[src/rtl/depth_window_monitor_pkg.sv]
// Shared types and defaults for the depth window monitor.
package depth_mon_pkg;

   // Window sequencing states
   typedef enum logic [1:0] {
      IDLE   = 2'd0,
      ACCUM  = 2'd1,
      REPORT = 2'd2
   } state_t;

   localparam int DEPTH_W_DEF = 8;
   localparam int WIN_LEN_DEF = 16;
   localparam int CNT_W_DEF   = $clog2(WIN_LEN_DEF + 1);

   // Report layout for the default configuration
   typedef struct packed {
      logic [DEPTH_W_DEF-1:0]           max;
      logic [DEPTH_W_DEF-1:0]           min;
      logic [DEPTH_W_DEF+CNT_W_DEF-1:0] sum;
      logic [CNT_W_DEF-1:0]             count;
      logic [CNT_W_DEF-1:0]             viol;
      logic                             alarm;
   } report_t;

endpackage

[src/rtl/depth_window_monitor_streak.sv]
// Consecutive-violation streak counter with a sticky per-window alarm.
module depth_streak_detector #(
   parameter int STREAK_LEN = 3,
   parameter int CNT_W      = 5
) (
   input  logic             clk,
   input  logic             rst,
   input  logic             clr,
   input  logic             acc,
   input  logic             viol,
   output logic [CNT_W-1:0] streak,
   output logic             alarm
);

   localparam logic [CNT_W-1:0] SAT    = CNT_W'(STREAK_LEN);
   localparam logic [CNT_W-1:0] SAT_M1 = CNT_W'(STREAK_LEN - 1);

   // Count violations in a row on accepted samples; alarm latches until window clear
   always_ff @(posedge clk) begin
      if (!rst || clr) begin
         streak <= '0;
         alarm  <= 1'b0;
      end else if (acc) begin
         if (viol) begin
            if (streak != SAT)
               streak <= streak + CNT_W'(1);
            if (streak >= SAT_M1)
               alarm <= 1'b1;
         end else begin
            streak <= '0;
         end
      end
   end

endmodule

[src/rtl/depth_window_monitor.sv]
// Windowed statistics over depth samples with threshold violation tracking.
// Optional averaging outputs (rpt_avg, rpt_partial) exist when DEPTH_MON_AVG_EN is defined.
module depth_window_monitor
   import depth_mon_pkg::*;
#(
   parameter int DEPTH_W    = DEPTH_W_DEF,
   parameter int WIN_LEN    = 16,
   parameter int STREAK_LEN = 3,
   parameter int CNT_W      = $clog2(WIN_LEN + 1)
) (
   input  logic                     clk,
   input  logic                     rst,
   input  logic                     depth_valid,
   input  logic [DEPTH_W-1:0]       depth_in,
   output logic                     depth_ready,
   input  logic [DEPTH_W-1:0]       threshold,
   input  logic                     flush,
   output logic                     rpt_valid,
   input  logic                     rpt_ready,
   output logic [DEPTH_W-1:0]       rpt_max,
   output logic [DEPTH_W-1:0]       rpt_min,
   output logic [DEPTH_W+CNT_W-1:0] rpt_sum,
   output logic [CNT_W-1:0]         rpt_count,
   output logic [CNT_W-1:0]         rpt_viol,
   output logic                     rpt_alarm,
`ifdef DEPTH_MON_AVG_EN
   output logic [DEPTH_W-1:0]       rpt_avg,
   output logic                     rpt_partial,
`endif
   output logic                     busy
);

   localparam int               SUM_W     = DEPTH_W + CNT_W;
   localparam logic [CNT_W-1:0] WIN_CNT   = CNT_W'(WIN_LEN);
   localparam logic [CNT_W-1:0] STREAK_M1 = CNT_W'(STREAK_LEN - 1);
`ifdef DEPTH_MON_AVG_EN
   localparam int               LOG2_WIN  = $clog2(WIN_LEN);
`endif

   state_t             state;
   logic [DEPTH_W-1:0] max_reg, min_reg, thr_reg;
   logic [SUM_W-1:0]   sum_reg;
   logic [CNT_W-1:0]   count_reg, viol_reg;

   logic [DEPTH_W-1:0] max_next, min_next;
   logic [SUM_W-1:0]   sum_next;
   logic [CNT_W-1:0]   count_next, viol_next;

   logic               accept, viol_hit, close_win, win_clear, alarm_next;
   logic [CNT_W-1:0]   streak;
   logic               alarm;

   assign depth_ready = (state != REPORT);
   assign busy        = (state != IDLE);
   assign accept      = depth_valid && depth_ready;
   // The opening sample has no captured threshold yet, so it uses the live one
   assign viol_hit    = (state == IDLE) ? (depth_in > threshold) : (depth_in > thr_reg);
   assign win_clear   = rpt_valid && rpt_ready;
   // Alarm as it will stand after this cycle's sample, so the closing sample counts
   assign alarm_next  = alarm || (accept && viol_hit && (streak >= STREAK_M1));
   assign close_win   = (state == ACCUM) && (flush || (accept && (count_next == WIN_CNT)));

   depth_streak_detector #(
      .STREAK_LEN (STREAK_LEN),
      .CNT_W      (CNT_W)
   ) u_streak (
      .clk    (clk),
      .rst    (rst),
      .clr    (win_clear),
      .acc    (accept),
      .viol   (viol_hit),
      .streak (streak),
      .alarm  (alarm)
   );

   // Window accumulator update for the current sample
   always_comb begin
      max_next   = max_reg;
      min_next   = min_reg;
      sum_next   = sum_reg;
      count_next = count_reg;
      viol_next  = viol_reg;
      if (accept) begin
         if (state == IDLE) begin
            max_next   = depth_in;
            min_next   = depth_in;
            sum_next   = SUM_W'(depth_in);
            count_next = CNT_W'(1);
            viol_next  = viol_hit ? CNT_W'(1) : '0;
         end else begin
            max_next   = (depth_in > max_reg) ? depth_in : max_reg;
            min_next   = (depth_in < min_reg) ? depth_in : min_reg;
            sum_next   = sum_reg + SUM_W'(depth_in);
            count_next = count_reg + CNT_W'(1);
            viol_next  = viol_reg + CNT_W'(viol_hit);
         end
      end
   end

   // Window FSM with accumulators and registered report outputs
   always_ff @(posedge clk) begin
      if (!rst) begin
         state     <= IDLE;
         max_reg   <= '0;
         min_reg   <= '0;
         sum_reg   <= '0;
         count_reg <= '0;
         viol_reg  <= '0;
         thr_reg   <= '0;
         rpt_valid <= 1'b0;
         rpt_max   <= '0;
         rpt_min   <= '0;
         rpt_sum   <= '0;
         rpt_count <= '0;
         rpt_viol  <= '0;
         rpt_alarm <= 1'b0;
`ifdef DEPTH_MON_AVG_EN
         rpt_avg     <= '0;
         rpt_partial <= 1'b0;
`endif
      end else begin
         case (state)
            IDLE: begin
               if (accept) begin
                  state     <= ACCUM;
                  thr_reg   <= threshold;
                  max_reg   <= max_next;
                  min_reg   <= min_next;
                  sum_reg   <= sum_next;
                  count_reg <= count_next;
                  viol_reg  <= viol_next;
               end
            end
            ACCUM: begin
               max_reg   <= max_next;
               min_reg   <= min_next;
               sum_reg   <= sum_next;
               count_reg <= count_next;
               viol_reg  <= viol_next;
               if (close_win) begin
                  state     <= REPORT;
                  rpt_valid <= 1'b1;
                  rpt_max   <= max_next;
                  rpt_min   <= min_next;
                  rpt_sum   <= sum_next;
                  rpt_count <= count_next;
                  rpt_viol  <= viol_next;
                  rpt_alarm <= alarm_next;
`ifdef DEPTH_MON_AVG_EN
                  rpt_avg     <= (count_next == WIN_CNT) ? DEPTH_W'(sum_next >> LOG2_WIN) : '0;
                  rpt_partial <= (count_next != WIN_CNT);
`endif
               end
            end
            REPORT: begin
               if (rpt_ready) begin
                  state     <= IDLE;
                  rpt_valid <= 1'b0;
                  max_reg   <= '0;
                  min_reg   <= '0;
                  sum_reg   <= '0;
                  count_reg <= '0;
                  viol_reg  <= '0;
               end
            end
            default: state <= IDLE;
         endcase
      end
   end

endmodule

[config.mk]
export PLATFORM = ihp-sg13g2
export DESIGN_NAME = depth_window_monitor
export DESIGN_NICKNAME = d
export VERILOG_FILES = /design/src/rtl/depth_window_monitor_pkg.sv /design/src/rtl/depth_window_monitor_streak.sv /design/src/rtl/depth_window_monitor.sv
export SDC_FILE = /design/constraint.sdc
export NUM_CORES = 1
export LEC_CHECK = 0
export BUFFER_PORTS_ARGS = -buffer_cell sg13g2_buf_2
export CAP_MARGIN = 20
export CORE_UTILIZATION = 50
export CTS_CLUSTER_SIZE = 7
export DETAILED_ROUTE_END_ITERATION = 8
export PLACE_DENSITY = 0.7
export SYNTH_ARGS = -nofsm -noshare
export SYNTH_HDL_FRONTEND = slang
export SYNTH_HIERARCHICAL = 1
export SYNTH_SLANG_ARGS = --single-unit
[constraint.sdc]
create_clock -name clk -period 1.6 [get_ports clk]
set_input_delay 0.24 -clock clk [delete_from_list [all_inputs] [get_ports clk]]
set_output_delay 0.24 -clock clk [all_outputs]
set_load 0.05 [all_outputs]
==> impl_summary.log, run 1 <==
[metrics] total of fill cells in the finished design: 1226
[metrics] Clock Power Share: 0.336
[metrics] Worst Clk Skew: 0.00454 ns
[metrics] clock transition at the registers of the reported paths: 0.03 ns
[metrics] TritonCTS clock tree: done
[metrics] total wire length after detailed routing: 25100 um
[metrics] GPL Wtd Cong: 0.495
[metrics] count of standard-cell rows: 39
[metrics] Clock Tree Root: sg13g2_buf_8
[metrics] detailed-placement wirelength estimate: 19600 um
[metrics] TritonCTS Buffers: 17
[metrics] Seq/Total Area, Yosys: 0.406
[metrics] largest fanout on the critical path: 7
[metrics] DRC marker count from the first detailed-route iteration: 465
[metrics] number of nets at the end of the flow: 1134
[metrics] proportion of total power due to net switching: 0.206
[metrics] result of the run: complete, but fails checks
[metrics] Peak supply drop: 8360 uV
[metrics] Internal Dissipation: 0.00526 W
[metrics] arrival time at the worst endpoint: 1.80 ns
[metrics] Final Power: 0.00663 W
[metrics] violated checks: fanout limit, setup timing
[metrics] worst slew pin tran: 0.322 ns
[metrics] Max Freq: 0.611 GHz
[metrics] number of input and output port buffers inserted: 63
[metrics] number of antenna violations at the first check in global routing: 0
[metrics] Metal2 usage in global routing: 0.245
[metrics] top-area cell type share of the netlist area: 0.406
[metrics] detailed-routing iteration count for the pre-antenna-repair pass: 4
[metrics] overall die area: 35100 um2
[metrics] smallest setup slack after layout: -0.0355 ns
[metrics] switching power: 0.00136 W
[metrics] number of antenna cells inserted: 0
[metrics] Lkg Pwr: 560 nW
[metrics] critical path required time: 1.77 ns
[metrics] residual overflow from global routing: 0
[metrics] GRT Resource Usage Total: 0.0961
[metrics] well tap count: 0
[metrics] share of the clock period used by the worst path: 1.02
[metrics] number of violations of the max-capacitance limit: 0
[metrics] number of global-route vias before repair: 6330
[metrics] Max Buffers Root-to-Sink: 2
[metrics] final number of setup-violating endpoints: 9
[metrics] number of distinct library cell variants in the gate-level netlist after synthesis: 39
[metrics] total core area: 22400 um2
[metrics] Syn-to-layout area delta: 25.2%
[metrics] type of the setup path with the least slack: flop to flop
[metrics] cell area after synthesis: 11600 um2
[metrics] CP Capture Point: rpt_sum[12]
[metrics] Hold WC Path Type: primary input to flop
[metrics] setup slack of the worst register-to-register path: -0.04 ns
[metrics] cell accounting for the most synthesized area: sg13g2_dfrbpq_1
[metrics] pre-CTS worst setup slack: -0.248 ns
[metrics] RSZ-0062 raised after global routing: yes
[metrics] startpoint type of the worst setup path: flop
[metrics] portion of total power attributed to combinational logic: 0.143
[metrics] maximum number of pins on one net before global-route repair: 17
[metrics] GRT Max-Usage Layer: Metal2
[metrics] initial cell density of the core: 0.519
[metrics] Metal4 usage: 0.000882
[metrics] clock insertion delay at the later pin of the skew report: 0.30 ns
[metrics] wire length per cell after detailed routing: 22.6 um
[metrics] start point of the critical path: sum_reg[0]
[metrics] proportion of power drawn by flip-flops and latches: 0.520
[metrics] DRC violation count after routing: 0
[metrics] number of ports placed on the die boundary: 64
[metrics] Worst R2R Start: sum_reg[0]
[metrics] Metal3 demand-to-capacity share in global routing: 0.149
[metrics] cell depth of the worst flop-to-flop path: 11
[metrics] largest cells by area after synthesis: sg13g2_dfrbpq_1, sg13g2_o21ai_1, sg13g2_nand2_1
[metrics] global-route wire length before repair: 39800 um
[metrics] number of max-slew violations in the final report: 0
[metrics] number of hold violations in the final report: 0
[metrics] Max-slew headroom: 0.871
[metrics] Antenna Nets Post-Route: 0
[metrics] chip height: 187 um
[metrics] setup TNS: -0.148 ns
[metrics] hold bufs inserted after CTS: 0
[metrics] share of post-route cells with drive strength above 1: 0.133
[metrics] clock sink total: 96
[metrics] total power density per cell area: 457 nW/um2
[metrics] time the final worst path needs with I/O delays and setup: 1.64 ns
[metrics] total of flip-flops plus latches after synthesis: 96
[metrics] Crit Reg-Reg Endpoint: rpt_sum[12]
[metrics] per-cell via count in the routed design: 5.80
[metrics] number of cells produced by synthesis: 837
[metrics] Mapped Avg Cell Area: 13.9 um2
[metrics] element type at the critical path end: flop
[metrics] width of the chip: 187 um
[metrics] total number of H-tree levels: 4
[metrics] max-fanout violation count: 1
[metrics] Syn. warnings: 4
[metrics] overall via count from detail_route: 6444
[what timing repair did]
action	4_1_cts	5_1_grt
setup buffers	1	14
pin swaps	14	25
gates cloned	0	0
gates resized for setup	7	18
endpoints found under the setup margin	21	66
[cell type report]
cell class / count / area [um2] / share of cell area
Inverter: 31 / 180 / 0.0124
Clock buffer: 17 / 749 / 0.0516
Sequential cell: 96 / 4710 / 0.324
Tie cell: 96 / 697 / 0.0480
Timing Repair Buffer: 238 / 2100 / 0.144
Multi-Input combinational cell: 633 / 6090 / 0.419
[Yosys cell counts, drive strengths merged]
cell,instances
a21o,21
nor2,79
nor2b,23
o21ai,74
or4,11
a221oi,15
xnor2,6
nand3,71
nand2,90
dfrbpq,96
a22oi,20
or2,8
buf,75
a21oi,69
nand2b,41
xor2,5
nor3,34
mux2,15
or3,2
nand3b,4
inv,31
nand4,18
and2,13
tiehi,2
and4,2
nor4,4
and3,8
[worst min path at each step]
stage,startpoint,end,slack (ns),cells past startpoint
2_1_floorplan,max_reg[0],max_reg[0],0.28,2
3_3_place_gp,rpt_count[2],rpt_count[2],0.29,2
3_5_place_dp,rpt_count[3],rpt_count[3],0.29,2
4_1_cts,threshold[2],thr_reg[2],0.11,3
5_1_grt,threshold[1],thr_reg[1],0.10,3
6_report,threshold[2],thr_reg[2],0.12,3
[routing by layer]
metal,vias up,part of all wire,wire length (um)
Metal2,2850,0.52,13200
Metal4,2,0.037,920
Metal3,164,0.44,11000
Metal1,3428,-,-
Metal5,-,0.00048,12
[power by group through the flow]
stage	combinational (W)	sequential [W]	clock [W]
after global placement	0.000888	0.00348	0
final	0.000950	0.00345	0.00223
after CTS	0.000908	0.00345	0.00227
after floorplan	0.000560	0.00352	0
after global routing	0.00104	0.00346	0.00236
after detailed placement	0.000898	0.00348	0
[critical path, cell delays in order (launching register included)]
cell             delay, ns
sg13g2_dfrbpq_2       0.19
sg13g2_a21o_1         0.12
sg13g2_a221oi_1       0.18
sg13g2_buf_2          0.15
sg13g2_o21ai_1        0.09
sg13g2_a22oi_1        0.14
sg13g2_nor2_2         0.06
sg13g2_a221oi_1       0.16
sg13g2_buf_4          0.17
sg13g2_buf_8          0.09
sg13g2_or4_1          0.07
sg13g2_nand3_1        0.08
[logic make-up (layout without fill, tap and decap cells)]
logic type	after synthesis	in the layout	synth area share
mux	15	15	0.0235
buf+inv	106	286	0.0739
other cells	2	96	0.00125
xor+xnor	11	11	0.0138
compound gates	199	199	0.173
flops	96	96	0.406
simple gates	408	408	0.309
[metrics by stage]
stage          hold WS, ns  instance area, um2  cells  utilization
3_3_place_gp         0.288               13500   1078        0.605
3_5_place_dp         0.291               13500   1079        0.605
2_1_floorplan        0.280               12300    931            -
5_1_grt              0.103               14500   1111        0.649
4_1_cts              0.109               14300   1097        0.640
6_report             0.117               14500   1111        0.649
[cells in the final DEF (no fill, tap or decap), types with 13 or more instances in the layout]
master	instances
sg13g2_nand3_1	71
sg13g2_inv_1	29
sg13g2_o21ai_1	74
sg13g2_nor2b_1	22
sg13g2_nand2b_1	40
sg13g2_nor3_1	31
sg13g2_a221oi_1	15
sg13g2_nand4_1	18
sg13g2_a22oi_1	20
sg13g2_and2_1	13
sg13g2_buf_1	133
sg13g2_buf_2	89
sg13g2_mux2_1	15
sg13g2_nor2_1	74
sg13g2_buf_16	16
sg13g2_a21o_1	20
sg13g2_dfrbpq_1	94
sg13g2_a21oi_1	62
sg13g2_tiehi	96
sg13g2_nand2_1	87
Note: power is estimated with default switching activity, not from simulation.
==> run 2: changes to the inputs <==
--- a/config.mk
+++ b/config.mk
@@ -13,5 +13,4 @@
 export PLACE_DENSITY = 0.7
 export SYNTH_ARGS = -nofsm -noshare
 export SYNTH_HDL_FRONTEND = slang
-export SYNTH_HIERARCHICAL = 1
 export SYNTH_SLANG_ARGS = --single-unit
==> impl_summary.log, run 2 <==
[metrics] result of the run: complete, but fails checks
[metrics] violated checks: fanout limit, setup timing
[metrics] setup TNS: -0.414 ns
[metrics] overall via count from detail_route: 6031
[metrics] RSZ-0062 raised after global routing: yes
[metrics] Post-Layout Inst Area: 13700 um2
[metrics] dominant combinational cell family by area after synthesis: simple AND/OR/NAND/NOR gates
[metrics] number of antenna violations at the first check in global routing: 0
[metrics] number of ports placed on the die boundary: 64
[metrics] prevailing post-synth register cell: sg13g2_dfrbpq_1
[metrics] Peak supply drop: 6320 uV
[metrics] number of global-route vias before repair: 5984
[metrics] TritonCTS clock tree: done
[metrics] element type at the critical path end: flop
[metrics] top library cells by usage in the layout, fill and taps aside: sg13g2_buf_1, sg13g2_tiehi, sg13g2_dfrbpq_1
[metrics] Antenna Nets Post-Route: 0
[metrics] total of fill cells in the finished design: 1129
[metrics] TritonCTS Buffers: 17
[metrics] Hold WC Path Type: primary input to flop
[metrics] pre-CTS worst setup slack: -0.205 ns
[metrics] global-route wire length before repair: 38300 um
[metrics] smallest setup slack after layout: -0.0719 ns
[metrics] largest cells by area after synthesis: sg13g2_dfrbpq_1, sg13g2_o21ai_1, sg13g2_nand2_1
[metrics] max-fanout violation count: 1
[metrics] length of routed Metal3 wiring: 11100 um
[metrics] Max Buffers Root-to-Sink: 2
[metrics] Compound-Gate Fraction of Synth Area: 0.174
[metrics] share of post-route cells with drive strength above 1: 0.154
[metrics] final number of setup-violating endpoints: 13
[metrics] Mapped Avg Cell Area: 14.1 um2
[metrics] Syn-to-layout area delta: 26.9%
[metrics] wire length per cell after detailed routing: 24.1 um
[metrics] number of max-slew violations in the final report: 0
[metrics] well tap count: 0
[metrics] number of cells produced by synthesis: 767
[metrics] final cell utilization of the core: 0.652
[metrics] total of flip-flops plus latches after synthesis: 96
[metrics] chip height: 182 um
[metrics] critical path required time: 1.77 ns
[metrics] post-layout instance count excluding filler cells: 1026
[metrics] DRC marker count from the first detailed-route iteration: 396
[metrics] wire length on Metal2: 12100 um
[metrics] number of input and output port buffers inserted: 63
[metrics] Syn. warnings: 1
[metrics] Clock Tree Root: sg13g2_buf_8
[metrics] largest fanout on the critical path: 5
[metrics] clock sink total: 96
[metrics] GPL Wtd Cong: 0.520
[metrics] startpoint type of the worst setup path: flop
[metrics] worst slew pin tran: 0.285 ns
[metrics] arrival time at the worst endpoint: 1.84 ns
[metrics] clock insertion delay at the later pin of the skew report: 0.30 ns
[metrics] number of hold violations in the final report: 0
[metrics] Lkg Pwr: 527 nW
[metrics] # placed instances: 987
[metrics] Worst Clk Skew: 0.00466 ns
[metrics] cell accounting for the most synthesized area: sg13g2_dfrbpq_1
[metrics] total number of H-tree levels: 4
[metrics] total core area: 21000 um2
[metrics] type of the setup path with the least slack: flop to flop
[metrics] total power density per cell area: 478 nW/um2
[metrics] number of violations of the max-capacitance limit: 0
[metrics] overall die area: 33100 um2
[metrics] proportion of synthesized area in mux cells: 0.0287
[metrics] detailed-routing iteration count for the pre-antenna-repair pass: 4
[metrics] per-cell via count in the routed design: 5.88
[metrics] Max-slew headroom: 0.886
[metrics] maximum number of pins on one net before global-route repair: 17
[metrics] share of the clock period used by the worst path: 1.04
[metrics] amount of wire on Metal4 after detailed routing: 1460 um
[metrics] Seq/Total Area, Yosys: 0.435
[metrics] clock transition at the registers of the reported paths: 0.03 ns
[metrics] standard cell area after detailed placement: 12700 um2
[metrics] number of antenna cells inserted: 0
[metrics] leading cell type in the layout, fill and taps excluded: sg13g2_buf_1
[metrics] total wire length after detailed routing: 24700 um
[metrics] cell area after synthesis: 10800 um2
[metrics] residual overflow from global routing: 0
[metrics] Max Freq: 0.598 GHz
[metrics] detailed-placement wirelength estimate: 19200 um
[metrics] time the final worst path needs with I/O delays and setup: 1.67 ns
[metrics] initial cell density of the core: 0.514
[metrics] count of standard-cell rows: 38
[metrics] GRT Resource Usage Total: 0.100
[metrics] library cell with the highest instance count after synthesis: sg13g2_dfrbpq_1
[metrics] width of the chip: 182 um
[metrics] number of nets at the end of the flow: 1049
[metrics] top-area cell type share of the netlist area: 0.435
[metrics] number of distinct library cell variants in the gate-level netlist after synthesis: 34
[metrics] leading cell types by count after synthesis: sg13g2_dfrbpq_1, sg13g2_nand2_1, sg13g2_nor2_1, sg13g2_o21ai_1, sg13g2_a21oi_1
[metrics] DRC violation count after routing: 0
[metrics] post-synthesis simple-gate area fraction: 0.271
[metrics] xor/xnor cell area share of the yosys netlist: 0.0175
==> run 2: cell types whose count changed in the layout (fill, tap and decap cells not counted), sizes merged, moves of 11 or more <==
cell / change
a21o: -13
a22oi: +12
nand2b: -19
nand3: -46
or4: -11
buf: -24
==> run 2: per-layer routing <==
layer | global-route usage | vias up | part of all wire
Metal1 | - | 3095 | -
Metal2 | 0.242 | 2716 | 0.49
Metal3 | 0.163 | 216 | 0.45
Metal4 | 0.00488 | 4 | 0.059
Metal5 | 0 | - | 0.0015
==> run 2: layout make-up <==
class	count	area, um2	area share
inverter	40	220	0.0160
timing repair buffer	214	1900	0.139
tie	96	697	0.0508
sequential	96	4710	0.343
multi-input combinational	563	5440	0.397
clock buffer	17	749	0.0546
==> run 2: kinds of logic after synthesis <==
kind of cell           Yosys count
AO/OA/AOI/OAI                  193
XOR/XNOR                        13
buffers and inverters          107
flip-flops                      96
multiplexers                    17
other                            1
AND/OR/NAND/NOR                340
==> run 2: where the power goes <==
part           switching, W  internal [W]
Sequential        0.0000540       0.00339
Combinational      0.000560      0.000345
Clock              0.000710       0.00150
Total               0.00132       0.00523
==> run 2: critical path, cell delays in order, from the launching register on <==
cell	delay [ns]
sg13g2_dfrbpq_2	0.20
sg13g2_a22oi_1	0.12
sg13g2_o21ai_1	0.16
sg13g2_buf_1	0.11
sg13g2_a21oi_2	0.05
sg13g2_a221oi_1	0.18
sg13g2_a221oi_1	0.13
sg13g2_buf_8	0.13
sg13g2_nor4_2	0.19
sg13g2_xor2_1	0.15
sg13g2_nor2_1	0.06
sg13g2_nor3_2	0.08
==> run 2: worst paths after layout <==
check / start / slack [ns] / end / cells after the start
hold reg to reg: rpt_max[2] / 0.28 / rpt_max[2] / 2
hold / removal: threshold[1] / 0.13 / thr_reg[1] / 3
setup reg to reg: sum_reg[1] / -0.07 / rpt_sum[12] / 11
setup / recovery: sum_reg[1] / -0.07 / rpt_sum[12] / 11
==> run 2: metrics by stage <==
step,total power (W),hold WS [ns]
final,0.00656,0.128
after global routing,0.00679,0.114
after CTS,0.00656,0.117
after detailed placement,0.00432,0.278
after global placement,0.00430,0.274
after floorplan,0.00403,0.263
==> run 2: what timing repair did <==
item / in CTS / in global routing
endpoints found under the setup margin: 14 / 59
pin swaps: 22 / 43
setup buffers: 3 / 33
endpoints found under the hold margin: 0 / 0
hold buffers: 0 / 0
gates resized for setup: 9 / 31
==> run 3: changes to the inputs <==
--- a/config.mk
+++ b/config.mk
@@ -7,10 +7,12 @@
 export LEC_CHECK = 0
 export BUFFER_PORTS_ARGS = -buffer_cell sg13g2_buf_2
 export CAP_MARGIN = 20
+export CORE_ASPECT_RATIO = 1.2
 export CORE_UTILIZATION = 50
 export CTS_CLUSTER_SIZE = 7
 export DETAILED_ROUTE_END_ITERATION = 8
 export PLACE_DENSITY = 0.7
 export SYNTH_ARGS = -nofsm -noshare
 export SYNTH_HDL_FRONTEND = slang
+export SYNTH_HIERARCHICAL = 1
 export SYNTH_SLANG_ARGS = --single-unit
==> impl_summary.log, run 3 (synthesis gave the netlist of run 1 again) <==
[metrics] time the final worst path needs with I/O delays and setup: 1.74 ns
[metrics] maximum number of pins on one net before global-route repair: 17
[metrics] portion of total power attributed to combinational logic: 0.147
[metrics] hold bufs inserted after CTS: 0
[metrics] overall via count from detail_route: 6624
[metrics] Min-Delay Path Depth: 3
[metrics] number of ports placed on the die boundary: 64
[metrics] proportion of power drawn by flip-flops and latches: 0.517
[metrics] Antenna Nets Post-Route: 0
[metrics] type of the setup path with the least slack: flop to flop
[metrics] length of routed Metal3 wiring: 10300 um
[metrics] number of hold violations in the final report: 0
[metrics] amount of wire on Metal4 after detailed routing: 1460 um
[metrics] Max-slew headroom: 0.850
[metrics] cell depth of the worst flop-to-flop path: 12
[metrics] well tap count: 0
[metrics] leading cell type in the layout, fill and taps excluded: sg13g2_buf_1
[metrics] number of antenna violations at the first check in global routing: 0
[metrics] TritonCTS clock tree: done
[metrics] arrival time at the worst endpoint: 1.90 ns
[metrics] Internal Dissipation: 0.00528 W
[metrics] number of antenna cells inserted: 0
[metrics] Worst R2R Start: sum_reg[0]
[metrics] post-layout instance count excluding filler cells: 1128
[metrics] worst hold slack: 0.129 ns
[metrics] chip height: 202 um
[metrics] number of global-route vias before repair: 6586
[metrics] number of max-slew violations in the final report: 0
[metrics] per-cell via count in the routed design: 5.87
[metrics] result of the run: complete, but fails checks
[metrics] Clock Tree Root: sg13g2_buf_8
[metrics] GPL Wtd Cong: 0.485
[metrics] overall die area: 35100 um2
[metrics] final number of setup-violating endpoints: 14
[metrics] violated checks: fanout limit, setup timing
[metrics] top library cells by usage in the layout, fill and taps aside: sg13g2_buf_1, sg13g2_tiehi, sg13g2_dfrbpq_1
[metrics] TritonCTS Buffers: 17
[metrics] smallest setup slack after layout: -0.143 ns
[metrics] detailed-placement wirelength estimate: 19900 um
[metrics] wire length on Metal2: 14000 um
[metrics] width of the chip: 174 um
[metrics] Final Power: 0.00667 W
[metrics] Max Freq: 0.574 GHz
[metrics] RSZ-0062 raised after global routing: yes
[metrics] number of violations of the max-capacitance limit: 0
[metrics] Syn-to-layout area delta: 26.9%
[metrics] total wire length after detailed routing: 25800 um
[metrics] GRT Resource Usage Total: 0.0990
[metrics] Lkg Pwr: 568 nW
[metrics] global-route wire length before repair: 41300 um
[metrics] total core area: 22500 um2
[metrics] residual overflow from global routing: 0
[metrics] Clock Power Share: 0.337
[metrics] Worst Clk Skew: 0.00823 ns
[metrics] clock sink total: 96
[metrics] Max Buffers Root-to-Sink: 2
[metrics] wire length per cell after detailed routing: 22.9 um
[metrics] DRC marker count from the first detailed-route iteration: 432
[metrics] # placed instances: 1089
[metrics] max-fanout violation count: 1
[metrics] clock transition at the registers of the reported paths: 0.03 ns
[metrics] share of the clock period used by the worst path: 1.09
[metrics] clock insertion delay at the later pin of the skew report: 0.30 ns
[metrics] number of nets at the end of the flow: 1151
[metrics] critical path required time: 1.76 ns
[metrics] DRC violation count after routing: 0
[metrics] top sig layer: Metal5
[metrics] count of standard-cell rows: 43
[metrics] worst slew pin tran: 0.377 ns
[metrics] startpoint type of the worst setup path: flop
[metrics] total of fill cells in the finished design: 1189
[metrics] Crit Reg-Reg Endpoint: rpt_sum[9]
[metrics] total power density per cell area: 454 nW/um2
[metrics] switching power: 0.00139 W
[metrics] Min-Delay Endpoint: thr_reg[0]
[metrics] proportion of total power due to net switching: 0.208
[metrics] total number of H-tree levels: 4
[metrics] setup slack of the worst register-to-register path: -0.14 ns
[metrics] detailed-routing iteration count for the pre-antenna-repair pass: 5
[metrics] share of post-route cells with drive strength above 1: 0.134
[metrics] initial cell density of the core: 0.514
[metrics] number of input and output port buffers inserted: 63
[metrics] Hold WC Path Type: primary input to flop
[metrics] largest fanout on the critical path: 7
[metrics] hold path startpoint: threshold[0]
[metrics] element type at the critical path end: flop
[metrics] Peak supply drop: 19800 uV
==> run 3: power groups by stage <==
| stage | logic, W | clock network, W | registers, W |
|---|---|---|---|
| 2_1_floorplan | 0.000560 | 0 | 0.00352 |
| 3_5_place_dp | 0.000897 | 0 | 0.00348 |
| 5_1_grt | 0.00108 | 0.00236 | 0.00346 |
| 4_1_cts | 0.000915 | 0.00229 | 0.00345 |
| 6_report | 0.000978 | 0.00225 | 0.00345 |
| 3_3_place_gp | 0.000889 | 0 | 0.00348 |
==> run 3: stage by stage <==
stage / setup TNS [ns] / util / instance area (um2) / setup slack (ns)
floorplan: -0.299 / - / 12300 / -0.127
global placement: -7.21 / 0.602 / 13600 / -0.218
detailed placement: -8.28 / 0.602 / 13600 / -0.254
CTS: -0.703 / 0.639 / 14400 / -0.0832
global route: -3.05 / 0.653 / 14700 / -0.241
finish: -1.51 / 0.653 / 14700 / -0.143
==> run 3: what timing repair did <==
action	4_1_cts	5_1_grt
endpoints found under the hold margin	0	0
gates resized for setup	10	30
endpoints found under the setup margin	15	45
setup buffers	9	17
pin swaps	22	32
==> run 3: worst max-delay path: stages, from the launching register on <==
cell and delay (ns):
sg13g2_dfrbpq_2 0.19, sg13g2_a21o_1 0.11, sg13g2_a221oi_1 0.23, sg13g2_buf_2 0.16, sg13g2_o21ai_1 0.07, sg13g2_o21ai_1 0.12
sg13g2_buf_1 0.11, sg13g2_a21oi_2 0.07, sg13g2_a221oi_1 0.18, sg13g2_buf_8 0.16, sg13g2_buf_8 0.07, sg13g2_or4_1 0.07
sg13g2_nand3_1 0.09
==> run 3: how the worst max path moves through the flow <==
stage / start / endpoint / slack, ns / cells after the start
6_report: sum_reg[0] / rpt_sum[9] / -0.14 / 12
3_3_place_gp: depth_in[0] / rpt_sum[9] / -0.22 / 12
4_1_cts: sum_reg[0] / sum_reg[11] / -0.08 / 11
3_5_place_dp: depth_in[0] / rpt_sum[9] / -0.25 / 12
2_1_floorplan: depth_in[1] / sum_reg[9] / -0.13 / 13
5_1_grt: sum_reg[0] / sum_reg[10] / -0.24 / 11
==> run 3: layout make-up <==
cell class / count / area (um2) / share of cell area
multi-input combinational: 633 / 6100 / 0.415
sequential: 96 / 4710 / 0.320
timing repair buffer: 255 / 2280 / 0.155
clock buffer: 17 / 749 / 0.0509
tie: 96 / 697 / 0.0473
inverter: 31 / 176 / 0.0120
==> run 3: per-layer routing <==
layer | up-vias | track usage
Metal1 | 3461 | -
Metal5 | - | 0
Metal2 | 2967 | 0.260
Metal3 | 192 | 0.142
Metal4 | 4 | 0.00777
